## src/rtl/pipe_pkg.sv

```systemverilog
// Shared constants for the pipeline hazard logic: forwarding select codes,
// multi-cycle sequencer state encoding and a count-width helper.
package pipe_pkg;

    localparam logic [1:0] FWD_RF = 2'b00;
    localparam logic [1:0] FWD_W  = 2'b01;
    localparam logic [1:0] FWD_M  = 2'b10;

    localparam logic [0:0] IDLE = 1'b0;
    localparam logic [0:0] BUSY = 1'b1;

    // Width of the sequencer down-counter; at least one bit so the
    // register exists even when the sequencer is never entered.
    function automatic int cnt_width(input int lat);
        return (lat > 1) ? $clog2(lat) : 1;
    endfunction

endpackage

```

## src/rtl/hazard_unit_mc_if.sv

```systemverilog
// Bundle of pipeline-status inputs and stall/flush/forward outputs that
// connects the hazard unit to the pipeline datapath/controller.
interface hazard_unit_mc_if #(
    parameter int AW      = 4,
    parameter int NUM_SRC = 3
);
    logic [NUM_SRC*AW-1:0] RAD;
    logic [NUM_SRC*AW-1:0] RAE;
    logic [AW-1:0]         WA3E;
    logic [AW-1:0]         WA3M;
    logic [AW-1:0]         WA3W;
    logic                  RegWriteE;
    logic                  RegWriteM;
    logic                  RegWriteW;
    logic                  MemtoRegE;
    logic                  PCSrcD;
    logic                  PCSrcE;
    logic                  PCSrcM;
    logic                  PCSrcW;
    logic                  BranchTakenD;
    logic                  MulStartE;
    logic [2*NUM_SRC-1:0]  ForwardE;
    logic                  StallF;
    logic                  StallD;
    logic                  StallE;
    logic                  FlushD;
    logic                  FlushE;
    logic                  BubbleM;
    logic                  MulBusy;
    logic                  MulDoneE;

    // Pipeline side: supplies stage status, consumes hazard controls.
    modport master (
        output RAD, RAE, WA3E, WA3M, WA3W,
        output RegWriteE, RegWriteM, RegWriteW, MemtoRegE,
        output PCSrcD, PCSrcE, PCSrcM, PCSrcW, BranchTakenD, MulStartE,
        input  ForwardE, StallF, StallD, StallE, FlushD, FlushE,
        input  BubbleM, MulBusy, MulDoneE
    );

    // Hazard unit side.
    modport slave (
        input  RAD, RAE, WA3E, WA3M, WA3W,
        input  RegWriteE, RegWriteM, RegWriteW, MemtoRegE,
        input  PCSrcD, PCSrcE, PCSrcM, PCSrcW, BranchTakenD, MulStartE,
        output ForwardE, StallF, StallD, StallE, FlushD, FlushE,
        output BubbleM, MulBusy, MulDoneE
    );
endinterface

```

## src/rtl/mc_sequencer.sv

```systemverilog
// Multi-cycle Execute sequencer: keeps a multi-cycle op in Execute for
// MUL_LAT cycles by stalling the front of the pipe, then releases it.
module mc_sequencer
    import pipe_pkg::*;
#(
    parameter int MUL_LAT = 3
) (
    input  logic clk,
    input  logic reset,
    input  logic MulStartE,
    input  logic PCSrcW,
    output logic MulStall,
    output logic MulBusy,
    output logic MulDoneE
);

    localparam int              CW       = cnt_width(MUL_LAT);
    localparam logic            MULTI    = (MUL_LAT > 1);
    localparam logic [CW-1:0]   CNT_INIT = CW'((MUL_LAT > 1) ? (MUL_LAT - 2) : 0);

    logic [0:0]    state;
    logic [0:0]    state_nxt;
    logic [CW-1:0] count;
    logic [CW-1:0] count_nxt;
    logic          start_op;
    logic          count_zero;

    assign start_op   = (state == IDLE) && MulStartE && MULTI;
    assign count_zero = (count == '0);

    // Next-state logic; a retiring PC write aborts the op in flight and
    // also keeps a new op from being accepted, since E is being flushed.
    always_comb begin
        state_nxt = state;
        count_nxt = count;
        if (PCSrcW) begin
            state_nxt = IDLE;
            count_nxt = '0;
        end else begin
            case (state)
                IDLE: begin
                    if (start_op) begin
                        state_nxt = BUSY;
                        count_nxt = CNT_INIT;
                    end
                end
                BUSY: begin
                    if (!count_zero) begin
                        count_nxt = count - CW'(1);
                    end else begin
                        state_nxt = IDLE;
                    end
                end
                default: begin
                    state_nxt = IDLE;
                    count_nxt = '0;
                end
            endcase
        end
    end

    // State and count registers with synchronous reset.
    always_ff @(posedge clk) begin
        if (reset) begin
            state <= IDLE;
            count <= '0;
        end else begin
            state <= state_nxt;
            count <= count_nxt;
        end
    end

    assign MulStall = !PCSrcW && (start_op || ((state == BUSY) && !count_zero));
    assign MulBusy  = (state == BUSY);
    assign MulDoneE = MULTI ? ((state == BUSY) && count_zero) : MulStartE;

endmodule

```

## src/rtl/hazard_unit_mc.sv

```systemverilog
// Hazard and stall controller for the 5-stage core: operand forwarding,
// load-use and PC-write stalls, branch flushes and multi-cycle hold.
module hazard_unit_mc
    import pipe_pkg::*;
#(
    parameter int AW      = 4,
    parameter int NUM_SRC = 3,
    parameter int MUL_LAT = 3,
    parameter int PC_REG  = 15
) (
    input  logic        clk,
    input  logic        reset,
    hazard_unit_mc_if.slave hz
);

    localparam logic [AW-1:0] PC_ADDR = AW'(PC_REG);

    logic ldr_stall;
    logic rad_hit;
    logic pc_wr_pending;
    logic mul_stall;
    logic mul_busy;
    logic mul_done;
    logic [2*NUM_SRC-1:0] fwd;

    // Per-operand forwarding select; Memory result wins over Writeback,
    // and the PC is never forwarded.
    for (genvar gi = 0; gi < NUM_SRC; gi++) begin : g_fwd
        logic [AW-1:0] ra_e;
        logic          hit_m;
        logic          hit_w;
        assign ra_e  = hz.RAE[gi*AW +: AW];
        assign hit_m = hz.RegWriteM && (hz.WA3M == ra_e) && (ra_e != PC_ADDR);
        assign hit_w = hz.RegWriteW && (hz.WA3W == ra_e) && (ra_e != PC_ADDR);
        assign fwd[2*gi +: 2] = hit_m ? FWD_M : (hit_w ? FWD_W : FWD_RF);
    end

    // Any Decode source that matches the destination of a load in Execute.
    always_comb begin
        rad_hit = 1'b0;
        for (int i = 0; i < NUM_SRC; i++) begin
            if (hz.RAD[i*AW +: AW] == hz.WA3E) begin
                rad_hit = 1'b1;
            end
        end
    end

    assign ldr_stall     = hz.MemtoRegE && hz.RegWriteE && rad_hit;
    assign pc_wr_pending = hz.PCSrcD || hz.PCSrcE || hz.PCSrcM;

    mc_sequencer #(
        .MUL_LAT (MUL_LAT)
    ) u_seq (
        .clk       (clk),
        .reset     (reset),
        .MulStartE (hz.MulStartE),
        .PCSrcW    (hz.PCSrcW),
        .MulStall  (mul_stall),
        .MulBusy   (mul_busy),
        .MulDoneE  (mul_done)
    );

    // A multi-cycle hold dominates: D is frozen so any flush it would
    // cause re-asserts once the sequencer lets go.
    assign hz.ForwardE = fwd;
    assign hz.StallF   = mul_stall || ldr_stall || pc_wr_pending;
    assign hz.StallD   = mul_stall || ldr_stall;
    assign hz.StallE   = mul_stall;
    assign hz.BubbleM  = mul_stall;
    assign hz.FlushE   = !mul_stall && (ldr_stall || hz.BranchTakenD);
    assign hz.FlushD   = !mul_stall && (pc_wr_pending || hz.PCSrcW || hz.BranchTakenD);
    assign hz.MulBusy  = mul_busy;
    assign hz.MulDoneE = mul_done;

endmodule
```

## src/flat_wrapper.sv

```systemverilog
// flat-port wrapper written by rule: the top's interface ports become plain ports
module hazard_unit_mc_flat import pipe_pkg::*;
#(
    parameter int AW      = 4,
    parameter int NUM_SRC = 3,
    parameter int MUL_LAT = 3,
    parameter int PC_REG  = 15
)
  (clk, reset, hz_RAD, hz_RAE, hz_WA3E, hz_WA3M, hz_WA3W, hz_RegWriteE, hz_RegWriteM, hz_RegWriteW, hz_MemtoRegE, hz_PCSrcD, hz_PCSrcE, hz_PCSrcM, hz_PCSrcW, hz_BranchTakenD, hz_MulStartE, hz_ForwardE, hz_StallF, hz_StallD, hz_StallE, hz_FlushD, hz_FlushE, hz_BubbleM, hz_MulBusy, hz_MulDoneE);
  hazard_unit_mc_if #(.AW(AW), .NUM_SRC(NUM_SRC)) hz_i ();
  input  logic clk;
  input  logic reset;
  input wire logic [$bits(hz_i.RAD)-1:0] hz_RAD;
  input wire logic [$bits(hz_i.RAE)-1:0] hz_RAE;
  input wire logic [$bits(hz_i.WA3E)-1:0] hz_WA3E;
  input wire logic [$bits(hz_i.WA3M)-1:0] hz_WA3M;
  input wire logic [$bits(hz_i.WA3W)-1:0] hz_WA3W;
  input wire logic [$bits(hz_i.RegWriteE)-1:0] hz_RegWriteE;
  input wire logic [$bits(hz_i.RegWriteM)-1:0] hz_RegWriteM;
  input wire logic [$bits(hz_i.RegWriteW)-1:0] hz_RegWriteW;
  input wire logic [$bits(hz_i.MemtoRegE)-1:0] hz_MemtoRegE;
  input wire logic [$bits(hz_i.PCSrcD)-1:0] hz_PCSrcD;
  input wire logic [$bits(hz_i.PCSrcE)-1:0] hz_PCSrcE;
  input wire logic [$bits(hz_i.PCSrcM)-1:0] hz_PCSrcM;
  input wire logic [$bits(hz_i.PCSrcW)-1:0] hz_PCSrcW;
  input wire logic [$bits(hz_i.BranchTakenD)-1:0] hz_BranchTakenD;
  input wire logic [$bits(hz_i.MulStartE)-1:0] hz_MulStartE;
  output wire logic [$bits(hz_i.ForwardE)-1:0] hz_ForwardE;
  output wire logic [$bits(hz_i.StallF)-1:0] hz_StallF;
  output wire logic [$bits(hz_i.StallD)-1:0] hz_StallD;
  output wire logic [$bits(hz_i.StallE)-1:0] hz_StallE;
  output wire logic [$bits(hz_i.FlushD)-1:0] hz_FlushD;
  output wire logic [$bits(hz_i.FlushE)-1:0] hz_FlushE;
  output wire logic [$bits(hz_i.BubbleM)-1:0] hz_BubbleM;
  output wire logic [$bits(hz_i.MulBusy)-1:0] hz_MulBusy;
  output wire logic [$bits(hz_i.MulDoneE)-1:0] hz_MulDoneE;
  assign hz_i.RAD = hz_RAD;
  assign hz_i.RAE = hz_RAE;
  assign hz_i.WA3E = hz_WA3E;
  assign hz_i.WA3M = hz_WA3M;
  assign hz_i.WA3W = hz_WA3W;
  assign hz_i.RegWriteE = hz_RegWriteE;
  assign hz_i.RegWriteM = hz_RegWriteM;
  assign hz_i.RegWriteW = hz_RegWriteW;
  assign hz_i.MemtoRegE = hz_MemtoRegE;
  assign hz_i.PCSrcD = hz_PCSrcD;
  assign hz_i.PCSrcE = hz_PCSrcE;
  assign hz_i.PCSrcM = hz_PCSrcM;
  assign hz_i.PCSrcW = hz_PCSrcW;
  assign hz_i.BranchTakenD = hz_BranchTakenD;
  assign hz_i.MulStartE = hz_MulStartE;
  assign hz_ForwardE = hz_i.ForwardE;
  assign hz_StallF = hz_i.StallF;
  assign hz_StallD = hz_i.StallD;
  assign hz_StallE = hz_i.StallE;
  assign hz_FlushD = hz_i.FlushD;
  assign hz_FlushE = hz_i.FlushE;
  assign hz_BubbleM = hz_i.BubbleM;
  assign hz_MulBusy = hz_i.MulBusy;
  assign hz_MulDoneE = hz_i.MulDoneE;
  hazard_unit_mc #(.AW(AW), .NUM_SRC(NUM_SRC), .MUL_LAT(MUL_LAT), .PC_REG(PC_REG)) u_core (.clk(clk), .reset(reset), .hz(hz_i));
endmodule
```

## config.mk

```make
export PLATFORM = ihp-sg13g2
export DESIGN_NAME = hazard_unit_mc_flat
export DESIGN_NICKNAME = d
export VERILOG_FILES = /design/src/rtl/pipe_pkg.sv /design/src/rtl/hazard_unit_mc_if.sv /design/src/rtl/mc_sequencer.sv /design/src/rtl/hazard_unit_mc.sv /design/src/flat_wrapper.sv
export SDC_FILE = /design/constraint.sdc
export NUM_CORES = 1
export LEC_CHECK = 0
export ABC_CLOCK_PERIOD_IN_PS = 2200
export BUFFER_PORTS_ARGS = -buffer_cell sg13g2_buf_2
export CAP_MARGIN = 40
export CELL_PAD_IN_SITES_DETAIL_PLACEMENT = 1
export CELL_PAD_IN_SITES_GLOBAL_PLACEMENT = 1
export CORE_MARGIN = 20
export CORE_UTILIZATION = 30
export DETAILED_ROUTE_END_ITERATION = 8
export PLACE_DENSITY_LB_ADDON = 0.1
export SLEW_MARGIN = 15
export SYNTH_ARGS = -nofsm -noshare
export SYNTH_HDL_FRONTEND = slang
export SYNTH_HIERARCHICAL = 1
export SYNTH_SLANG_ARGS = --single-unit
```

## constraint.sdc

```tcl
create_clock -name clk -period 2.2 [get_ports clk]
set_clock_uncertainty 0.1 [all_clocks]
set_input_delay 0.33 -clock clk [delete_from_list [all_inputs] [get_ports clk]]
set_output_delay 0.33 -clock clk [all_outputs]
set_load 0.005 [all_outputs]
```

==> summary.md, run 1 <==
| Metric | Value |
|---|---|
| Routed len/inst | `25.9 µm` |
| Worst skew pair latency | `0.13 ns` |
| Post-Route WL | `between 4 and 5 mm` |
| Ys flop type | `dfrbpq_1` |
| Number of DRC markers in iteration 0 | `60` |
| Cts bufs inserted | `3` |
| Hold_buf cts | `0` |
| Netlist Area Pre-Place | `around 0.0012 mm²` |
| Number of global-route vias before repair | `just over 900` |
| Drt drc | `0` |
| Worst vdd ir | `0.326 mV` |
| Placement Setup Slack | `0.713 ns` |
| Final TNS setup | `0 ns` |
| Reg clk slew, reported paths | `0.03 ns` |
| Synth top area share | `21.7%` |
| Buf/Inv on CP | `2` |
| Final setup viols | `0` |
| Min Clock Period, post-route | `~1.5 ns` |
| Critical setup path kind | `in -> out` |
| Max-slew headroom at the worst pin | `89.5%` |
| Grt total ovfl | `0` |
| CTS H-Tree Depth | `1` |
| CP Capture Type | `output pin` |
| Register area share after synthesis | `12.2%` |
| WHS Path Cells | `1` |
| Min-delay src | `u_core/u_seq/count[1]` |
| Final worst setup slack | `roughly 0.70 ns` |
| Final Cell Area | `0.00178 mm²` |
| Hold crit path type | `reg -> reg` |
| IO Pins | `between 60 and 70` |
| Power Total | `around 0.00023 W` |
| Worst Reg-to-Reg Cells | `3` |
| Die height | `103 µm` |
| CTS root buf | `buf_2` |
| Layout net count | `204` |
| Synth area leader | `xnor2_1` |
| Largest net degree at the start of global routing | `7` |
| Fmax | `668 MHz` |
| Antenna cells | `0` |
| Via density | `5.13` |
| DRT Pass-1 Iters | `4` |
| First-pass GRT wire length | `6.04 mm` |
| PD cells | `around 130 mW/mm²` |
| TritonCTS clock tree | `done` |
| Worst Tran Pin Value | `approximately 0.26 ns` |
| R2r startpoint | `u_core/u_seq/MulBusy` |
| Die W | `103 µm` |
| Share of layout cells above drive strength 1 | `47.1%` |
| Setup Fix Bufs, Post-CTS | `0` |
| CTS Sinks | `3` |
| Syn Inst Count | `92` |
| Final Cycle Share | `68.0%` |
| Post-route ant nets | `0` |
| Final Core Density | `a little under half` |
| Reg2reg setup slack | `1.48 ns` |
| Final Hold Viols | `0` |
| Arrival time of the worst setup path | `1.07 ns` |
| RSZ-0062 raised after global routing | `false` |
| Initial antenna violation count | `0` |
| Post-cts sizing count | `0` |
| Crit path max-delay family | `simple AND/OR/NAND/NOR gates` |
| Syn avg cell area | `13.1 µm²` |
| Die area | `0.0107 mm²` |
| Crit Path Max Fanout | `6` |
| FP Rows | `16` |
| Yosys cell types | `24` |
| Max-Cap Viols | `0` |
| Min-Delay Endpoint | `u_core/u_seq/count[1]` |
| Maximum clock path buffer count | `2` |
| Slowest CP cell | `nor2_1` |
| CP Data Required Time | `1.77 ns` |
| Total number of yosys warnings | `5` |
| Status | `finished clean` |
| Critical Path Start Type | `primary input` |
| GP Congestion | `0.603` |
| Leak | `119 nW` |
| Placed Area | `approximately 0.0017 mm²` |
| Area contributors post-synth | `xnor2_1 (22%), xor2_1 (14%), dfrbpq_1 (12%)` |
| Crit path cell chain | `buf_2 -> or2_1 -> o21ai_1 -> nor2_1 -> nor4_2 -> o21ai_1 -> buf_2` |
| Initial Util | `between 30% and 40%` |
| Critical R2R Capture | `u_core/u_seq/count[1]` |
| Area grow syn2layout | `47.4%` |
| All-Layer GR Usage | `under 10%` |
| Fin. max-slew vios | `0` |
| PortBufs | `61` |
| Via count | `795` |
| Core area | `0.00380 mm²` |
| Flops & latches, synth | `3` |
| TAP cells | `0` |
| Largest stage delay, worst path | `between 0.2 and 0.25 ns` |
| Max-fanout violation count | `0` |
| DP HPWL | `3.67 mm` |
-- per-layer routing --
metal	vias to the layer above	routed length (µm)	global-route usage, %
Metal5	-	0	0
Metal1	444	-	-
Metal4	0	18	0
Metal2	347	2060	12.7
Metal3	4	1930	8.41
-- report_power, final --
part,total (W),internal [W],switching [W]
clock network,0.0000435,0.0000279,0.0000156
registers,0.0000768,0.0000759,0.000000939
logic,0.000111,0.0000601,0.0000506
total,0.000231,0.000164,0.0000671
-- state kept, by name (all words and copies together) (netlist names) --
register	cells
u_core/u_seq/count	2
u_core/u_seq/MulBusy	1
-- layout make-up --
cell class	count	area (µm²)
fill	305	2020
multi-input combinational	83	1020
timing repair buffer	61	553
sequential	3	147
clock buffer	3	27.2
tie	3	21.8
clock inverter	1	5.44
inverter	1	5.44
-- logic make-up (layout without fill, tap and decap cells) --
kind of cell | after synthesis | count (layout) | synth area share (%)
AND/OR/NAND/NOR | 41 | 41 | 36.8
XOR/XNOR | 30 | 30 | 36.1
AO/OA/AOI/OAI | 9 | 9 | 6.91
buffers and inverters | 5 | 66 | 2.86
multiplexers | 3 | 3 | 4.51
flip-flops | 3 | 3 | 12.2
other | 1 | 3 | 0.602
-- per-stage QoR --
step	hold WS (ns)	instances
final	0.230	155
after global routing	0.250	155
after CTS	0.231	155
after detailed placement	0.220	151
after global placement	0.223	151
after floorplan	0.201	94
-- cell usage after synthesis, types with 2 or more instances --
library cell and n:
xor2_1 12, nor4_2 4, a21oi_1 6, o21ai_1 2
buf_1 4, nor2_1 4, xnor2_1 18, nor3_1 4
nand4_1 6, nand3_1 6, mux2_1 3, nor2b_1 3
or2_1 4, nand2_1 4, dfrbpq_1 3
-- placed cells by master, fill, tap and decap left out --
master and n:
nor3_1 4, nand4_1 6, and4_2 1, or2_1 4
a22oi_1 1, a21oi_1 6, or2_2 1, nor4_1 1
nand3_1 6, mux2_1 3, nor3_2 1, o21ai_1 2
nand2b_2 1, inv_1 2, nor2_2 1, nor2b_1 3
buf_2 64, nor4_2 4, nor2_1 4, xnor2_1 18
xor2_1 12, dfrbpq_1 3, tiehi 3, nand2_1 4
-- worst register-to-register path: stages (launching register included) --
cell and delay [ns]:
dfrbpq_1 0.22, inv_1 0.06, nand2_1 0.04, and4_2 0.18
-- how the worst max path moves through the flow --
stage                         startpoint   endpoint  slack, ns  cells after the start
floorplan                   hz_MulStartE  hz_StallF       0.93                      5
global placement            hz_MulStartE  hz_StallF       0.75                      7
detailed placement          hz_MulStartE  hz_StallF       0.71                      7
CTS                 u_core/u_seq/MulBusy  hz_StallF       0.70                      6
global route        u_core/u_seq/MulBusy  hz_StallF       0.62                      6
finish                      hz_MulStartE  hz_StallF       0.70                      7
No activity file was read; power rests on OpenSTA's default activity.
==> inputs of run 2 (changes only) <==
--- a/config.mk
+++ b/config.mk
@@ -5,13 +5,13 @@
 export SDC_FILE = /design/constraint.sdc
 export NUM_CORES = 1
 export LEC_CHECK = 0
-export ABC_CLOCK_PERIOD_IN_PS = 2200
+export ABC_CLOCK_PERIOD_IN_PS = 1500
 export BUFFER_PORTS_ARGS = -buffer_cell sg13g2_buf_2
 export CAP_MARGIN = 40
 export CELL_PAD_IN_SITES_DETAIL_PLACEMENT = 1
 export CELL_PAD_IN_SITES_GLOBAL_PLACEMENT = 1
 export CORE_MARGIN = 20
-export CORE_UTILIZATION = 30
+export CORE_UTILIZATION = 29
 export DETAILED_ROUTE_END_ITERATION = 8
 export PLACE_DENSITY_LB_ADDON = 0.1
 export SLEW_MARGIN = 15
==> constraint.sdc (replaced) <==
create_clock -name clk -period 1.5 [get_ports clk]
set_clock_uncertainty 0.1 [all_clocks]
set_input_delay 0.225 -clock clk [delete_from_list [all_inputs] [get_ports clk]]
set_output_delay 0.225 -clock clk [all_outputs]
set_load 0.005 [all_outputs]
==> summary.md, run 2 (synthesized netlist as in run 1, its figures left out) <==
| Metric | Value |
|---|---|
| PD cells | `190 mW/mm²` |
| Max-slew headroom at the worst pin | `92.2%` |
| Hold crit path type | `in -> reg` |
| Fin. max-slew vios | `0` |
| Routed len/inst | `26.4 µm` |
| Hold_buf cts | `0` |
| First-pass GRT wire length | `6.06 mm` |
| Most common cell after layout, fill and taps aside | `buf_2` |
| Final Cycle Share | `between 90% and 100%` |
| RSZ-0062 raised after global routing | `false` |
| Core area | `0.00389 mm²` |
| Clk pwr share | `a little under a fifth` |
| Max-Cap Viols | `0` |
| Sw Share | `29.2%` |
| CTS root buf | `buf_2` |
| TritonCTS clock tree | `done` |
| Share of layout cells above drive strength 1 | `46.8%` |
| Max-fanout violation count | `0` |
| Internal Power | `0.000241 W` |
| Die height | `105 µm` |
| Initial Util | `31.0%` |
| Slowest CP cell | `dfrbpq_1` |
| Largest stage delay, worst path | `0.23 ns` |
| Register area | `around 150 µm²` |
| PortBufs | `between 60 and 70` |
| Multi-input gate area in the final layout | `about 0.0010 mm²` |
| Sequential cell fraction of total power | `roughly 33%` |
| CP Capture Type | `output pin` |
| Worst skew pair latency | `between 0.1 and 0.15 ns` |
| DRT Pass-1 Iters | `4` |
| Min Clock Period, post-route | `1.37 ns` |
| Post-route ant nets | `0` |
| Final TNS setup | `0 ns` |
| Largest net degree at the start of global routing | `6` |
| Crit path cell chain | `nand2b_2 -> o21ai_1 -> nor2_1 -> nor4_2 -> o21ai_1 -> buf_2` |
| Number of global-route vias before repair | `914` |
| Antenna cells | `0` |
| Hold slack | `~0.19 ns` |
| Status | `finished clean` |
| Placed Area | `0.00175 mm²` |
| Reg clk slew, reported paths | `around 0.03 ns` |
| Crit Path Max Fanout | `5` |
| Final setup viols | `0` |
| All-Layer GR Usage | `roughly 5.2%` |
| Worst vdd ir | `roughly 0.96 mV` |
| Post-cts sizing count | `0` |
| CTS H-Tree Depth | `1` |
| Via count | `824` |
| IO Pins | `62` |
| Arrival time of the worst setup path | `about 1.1 ns` |
| Layout fillers | `between 300 and 400` |
| Initial antenna violation count | `0` |
| Most numerous cell on the critical path | `o21ai_1` |
| Die W | `105 µm` |
| DP HPWL | `3.81 mm` |
| Die area | `~0.011 mm²` |
| Logic pwr share | `47.8%` |
| TAP cells | `0` |
| Most flops, register | `u_core/u_seq/count` |
| Cts bufs inserted | `3` |
| Largest register FFs | `2` |
| Sw power | `0.0000992 W` |
| Number of DRC markers in iteration 0 | `17` |
| CP Data Required Time | `between 1 and 1.5 ns` |
| Worst Tran Pin Value | `0.196 ns` |
| Final Hold Viols | `0` |
| FP Rows | `16` |
| Final Cell Area | `0.00179 mm²` |
| Post-Route WL | `4.12 mm` |
| Maximum clock path buffer count | `2` |
| Critical setup path kind | `reg -> out` |
| Setup Fix Bufs, Post-CTS | `0` |
| GP Congestion | `0.572` |
| Power Total | `0.000340 W` |
| Drt drc | `0` |
| Area grow syn2layout | `48.0%` |
| Commonest cells after routing, fill and taps aside | `buf_2 (64), xnor2_1 (18), xor2_1 (12)` |
| Final non-filler cell total | `156` |
| Via density | `between 5 and 6` |
| Layout net count | `between 200 and 250` |
| Critical Path Start Type | `register` |
| Placed Instances | `152` |
| Leak | `122 nW` |
| Fmax | `729 MHz` |
| CTS Sinks | `3` |
| Grt total ovfl | `0` |
==> run 2: cell types whose count changed in the layout (fill, tap and decap cells not counted) <==
cell,change
buf_1,+1
==> run 2: layer usage <==
| metal | GRT usage [%] | routed length, µm | vias up |
|---|---|---|---|
| Metal2 | 13.6 | 2290 | 375 |
| Metal3 | 8.00 | 1830 | 2 |
| Metal5 | 0 | 0 | - |
| Metal1 | - | - | 447 |
| Metal4 | 0 | 5 | 0 |
==> run 2: area by class of cell <==
class	count	area share [%]
timing repair buffer	62	31.4
tie	3	1.22
sequential	3	8.23
multi-input combinational	83	57.0
clock inverter	1	0.305
clock buffer	3	1.52
inverter	1	0.305
==> run 2: through the flow <==
stage,worst slack (ns),util (%)
detailed placement,0.254,45.1
floorplan,0.422,-
global placement,0.275,45.1
global route,0.0180,45.9
CTS,0.135,45.9
finish,0.128,45.9
==> run 2: worst paths after layout <==
kind                    startpoint                     to  slack [ns]  depth (start not counted)
min reg2reg  u_core/u_seq/count[1]  u_core/u_seq/count[1]        0.23                          1
max reg2reg   u_core/u_seq/MulBusy  u_core/u_seq/count[1]        0.78                          3
min                          reset   u_core/u_seq/MulBusy        0.19                          3
max           u_core/u_seq/MulBusy              hz_StallF        0.13                          6
==> run 2: power by group through the flow <==
stage           clock, W  combinational [W]  sequential [W]
2_1_floorplan          0          0.0000777        0.000113
3_3_place_gp           0           0.000159        0.000113
3_5_place_dp           0           0.000163        0.000114
4_1_cts        0.0000664           0.000164        0.000113
5_1_grt        0.0000731           0.000178        0.000113
6_report       0.0000647           0.000163        0.000113
==> run 2: critical path: cells and delay by family (launching register included) <==
kind	cells	cell delay, ns
AND/OR/NAND/NOR	3	0.38
flip-flops	1	0.23
AO/OA/AOI/OAI	2	0.21
buffers and inverters	1	0.09
==> inputs of run 3 (changes only) <==
--- a/config.mk
+++ b/config.mk
@@ -14,6 +14,7 @@
 export CORE_UTILIZATION = 29
 export DETAILED_ROUTE_END_ITERATION = 8
 export PLACE_DENSITY_LB_ADDON = 0.1
+export REMOVE_ABC_BUFFERS = 1
 export SLEW_MARGIN = 15
 export SYNTH_ARGS = -nofsm -noshare
 export SYNTH_HDL_FRONTEND = slang
==> summary.md, run 3 (synthesized netlist as in run 1, its figures left out) <==
| Metric | Value |
|---|---|
| First-pass GRT wire length | `5.99 mm` |
| Max-Cap Viols | `0` |
| TritonCTS clock tree | `done` |
| Hold slack | `0.185 ns` |
| Crit path max-delay family | `simple AND/OR/NAND/NOR gates` |
| Initial antenna violation count | `0` |
| Worst Reg-to-Reg Cells | `3` |
| Core area | `approximately 0.0039 mm²` |
| Hold_buf cts | `0` |
| GP Congestion | `0.567` |
| Initial Util | `31.0%` |
| Placement Setup Slack | `0.228 ns` |
| Fin. max-slew vios | `0` |
| Most flops, register | `u_core/u_seq/count` |
| Crit Path Max Fanout | `6` |
| Leak | `126 nW` |
| WHS Path Cells | `3` |
| Largest stage delay, worst path | `0.19 ns` |
| Final Cycle Share | `91.9%` |
| Number of DRC markers in iteration 0 | `23` |
| RSZ-0062 raised after global routing | `false` |
| FP Rows | `16` |
| Reg2reg setup slack | `0.77 ns` |
| Share of layout cells above drive strength 1 | `between 40 and 50%` |
| Most common cell after layout, fill and taps aside | `buf_2` |
| Critical Path Start Type | `register` |
| Largest register FFs | `2` |
| Critical setup path kind | `reg -> out` |
| Hold crit path type | `in -> reg` |
| CP Capture Type | `output pin` |
| CTS root buf | `buf_2` |
| Worst skew pair latency | `approximately 0.13 ns` |
| Die area | `roughly 0.011 mm²` |
| Final TNS setup | `0 ns` |
| Commonest cells after routing, fill and taps aside | `buf_2 (64), xnor2_1 (18), xor2_1 (12)` |
| Worst vdd ir | `approximately 0.51 mV` |
| PortBufs | `a little over 60` |
| Final non-filler cell total | `155` |
| IO Pins | `62` |
| Final Cell Area | `0.00178 mm²` |
| Via count | `around 830` |
| Buf/Inv on CP | `1` |
| Post-cts sizing count | `0` |
| Final Hold Viols | `0` |
| PD cells | `191 mW/mm²` |
| Routed len/inst | `26.1 µm` |
| Via density | `5.33` |
| Max-fanout violation count | `0` |
| Maximum clock path buffer count | `2` |
| Antenna cells | `0` |
| Min Clock Period, post-route | `approximately 1.4 ns` |
| Placed Area | `between 0.0015 and 0.002 mm²` |
| Post-route ant nets | `0` |
| Crit path cell chain | `nand2b_2 -> o21ai_1 -> nor2_1 -> nor4_2 -> o21ai_1 -> buf_2` |
| Layout net count | `around 200` |
| DRT Pass-1 Iters | `4` |
| CTS Sinks | `3` |
| Setup Fix Bufs, Post-CTS | `0` |
| Cts bufs inserted | `3` |
| DP HPWL | `between 3 and 4 mm` |
| TAP cells | `0` |
| Final setup viols | `0` |
| Slowest CP cell | `nor4_2` |
| All-Layer GR Usage | `5.15%` |
| Grt total ovfl | `0` |
| CTS H-Tree Depth | `1` |
| Max-slew headroom at the worst pin | `89.8%` |
| Fmax | `725 MHz` |
| Area grow syn2layout | `47.4%` |
| Arrival time of the worst setup path | `1.05 ns` |
| Placed Instances | `151` |
| Final worst setup slack | `~0.12 ns` |
| Post-Route WL | `roughly 4.1 mm` |
| Worst Tran Pin Value | `0.255 ns` |
| Reg clk slew, reported paths | `0.03 ns` |
| CP Data Required Time | `about 1.2 ns` |
| Die height | `105 µm` |
| Levels on crit path | `6` |
| Die W | `105 µm` |
| Largest net degree at the start of global routing | `7` |
| Most numerous cell on the critical path | `o21ai_1` |
| Status | `finished clean` |
| Drt drc | `0` |
| Number of global-route vias before repair | `913` |
[run 3: cell count changes in the layout (fill, tap and decap cells not counted), sizes merged]
cell,change
buf,-1
[run 3: layout make-up]
class | instances | area, µm²
Tie cell | 3 | 21.8
Clock inverter | 1 | 5.44
Timing Repair Buffer | 61 | 553
Clock buffer | 3 | 27.2
Multi-Input combinational cell | 83 | 1020
Fill cell | 309 | 2110
Sequential cell | 3 | 147
Inverter | 1 | 5.44
[run 3: worst register-to-register path, stage delays in order (launching register included)]
cell	delay [ns]
dfrbpq_1	0.22
inv_1	0.07
nand2_1	0.04
and4_2	0.18
[run 3: per-stage QoR]
stage	util [%]	power, W
2_1_floorplan	-	0.000190
3_3_place_gp	44.9	0.000272
3_5_place_dp	44.9	0.000276
4_1_cts	45.7	0.000344
5_1_grt	45.7	0.000365
6_report	45.7	0.000340
[run 3: worst paths after layout]
| path | from | to |
|---|---|---|
| worst max-delay path | u_core/u_seq/count[0] | hz_StallF |
| worst min-delay path | reset | u_core/u_seq/count[0] |
| worst min register to register | u_core/u_seq/count[1] | u_core/u_seq/count[1] |
| worst max register to register | u_core/u_seq/MulBusy | u_core/u_seq/count[1] |
[run 3: where the power goes]
group / total, W / switching (W) / internal (W)
clock network: 0.0000654 / 0.0000244 / 0.0000409
logic: 0.000162 / 0.0000736 / 0.0000881
registers: 0.000113 / 0.00000141 / 0.000111
total: 0.000340 / 0.0000994 / 0.000240
[run 3: routing by layer]
| layer | track usage (%) | wire length (µm) |
|---|---|---|
| Metal2 | 12.9 | 2140 |
| Metal4 | 0 | 30 |
| Metal3 | 8.34 | 1880 |
| Metal5 | 0 | 0 |
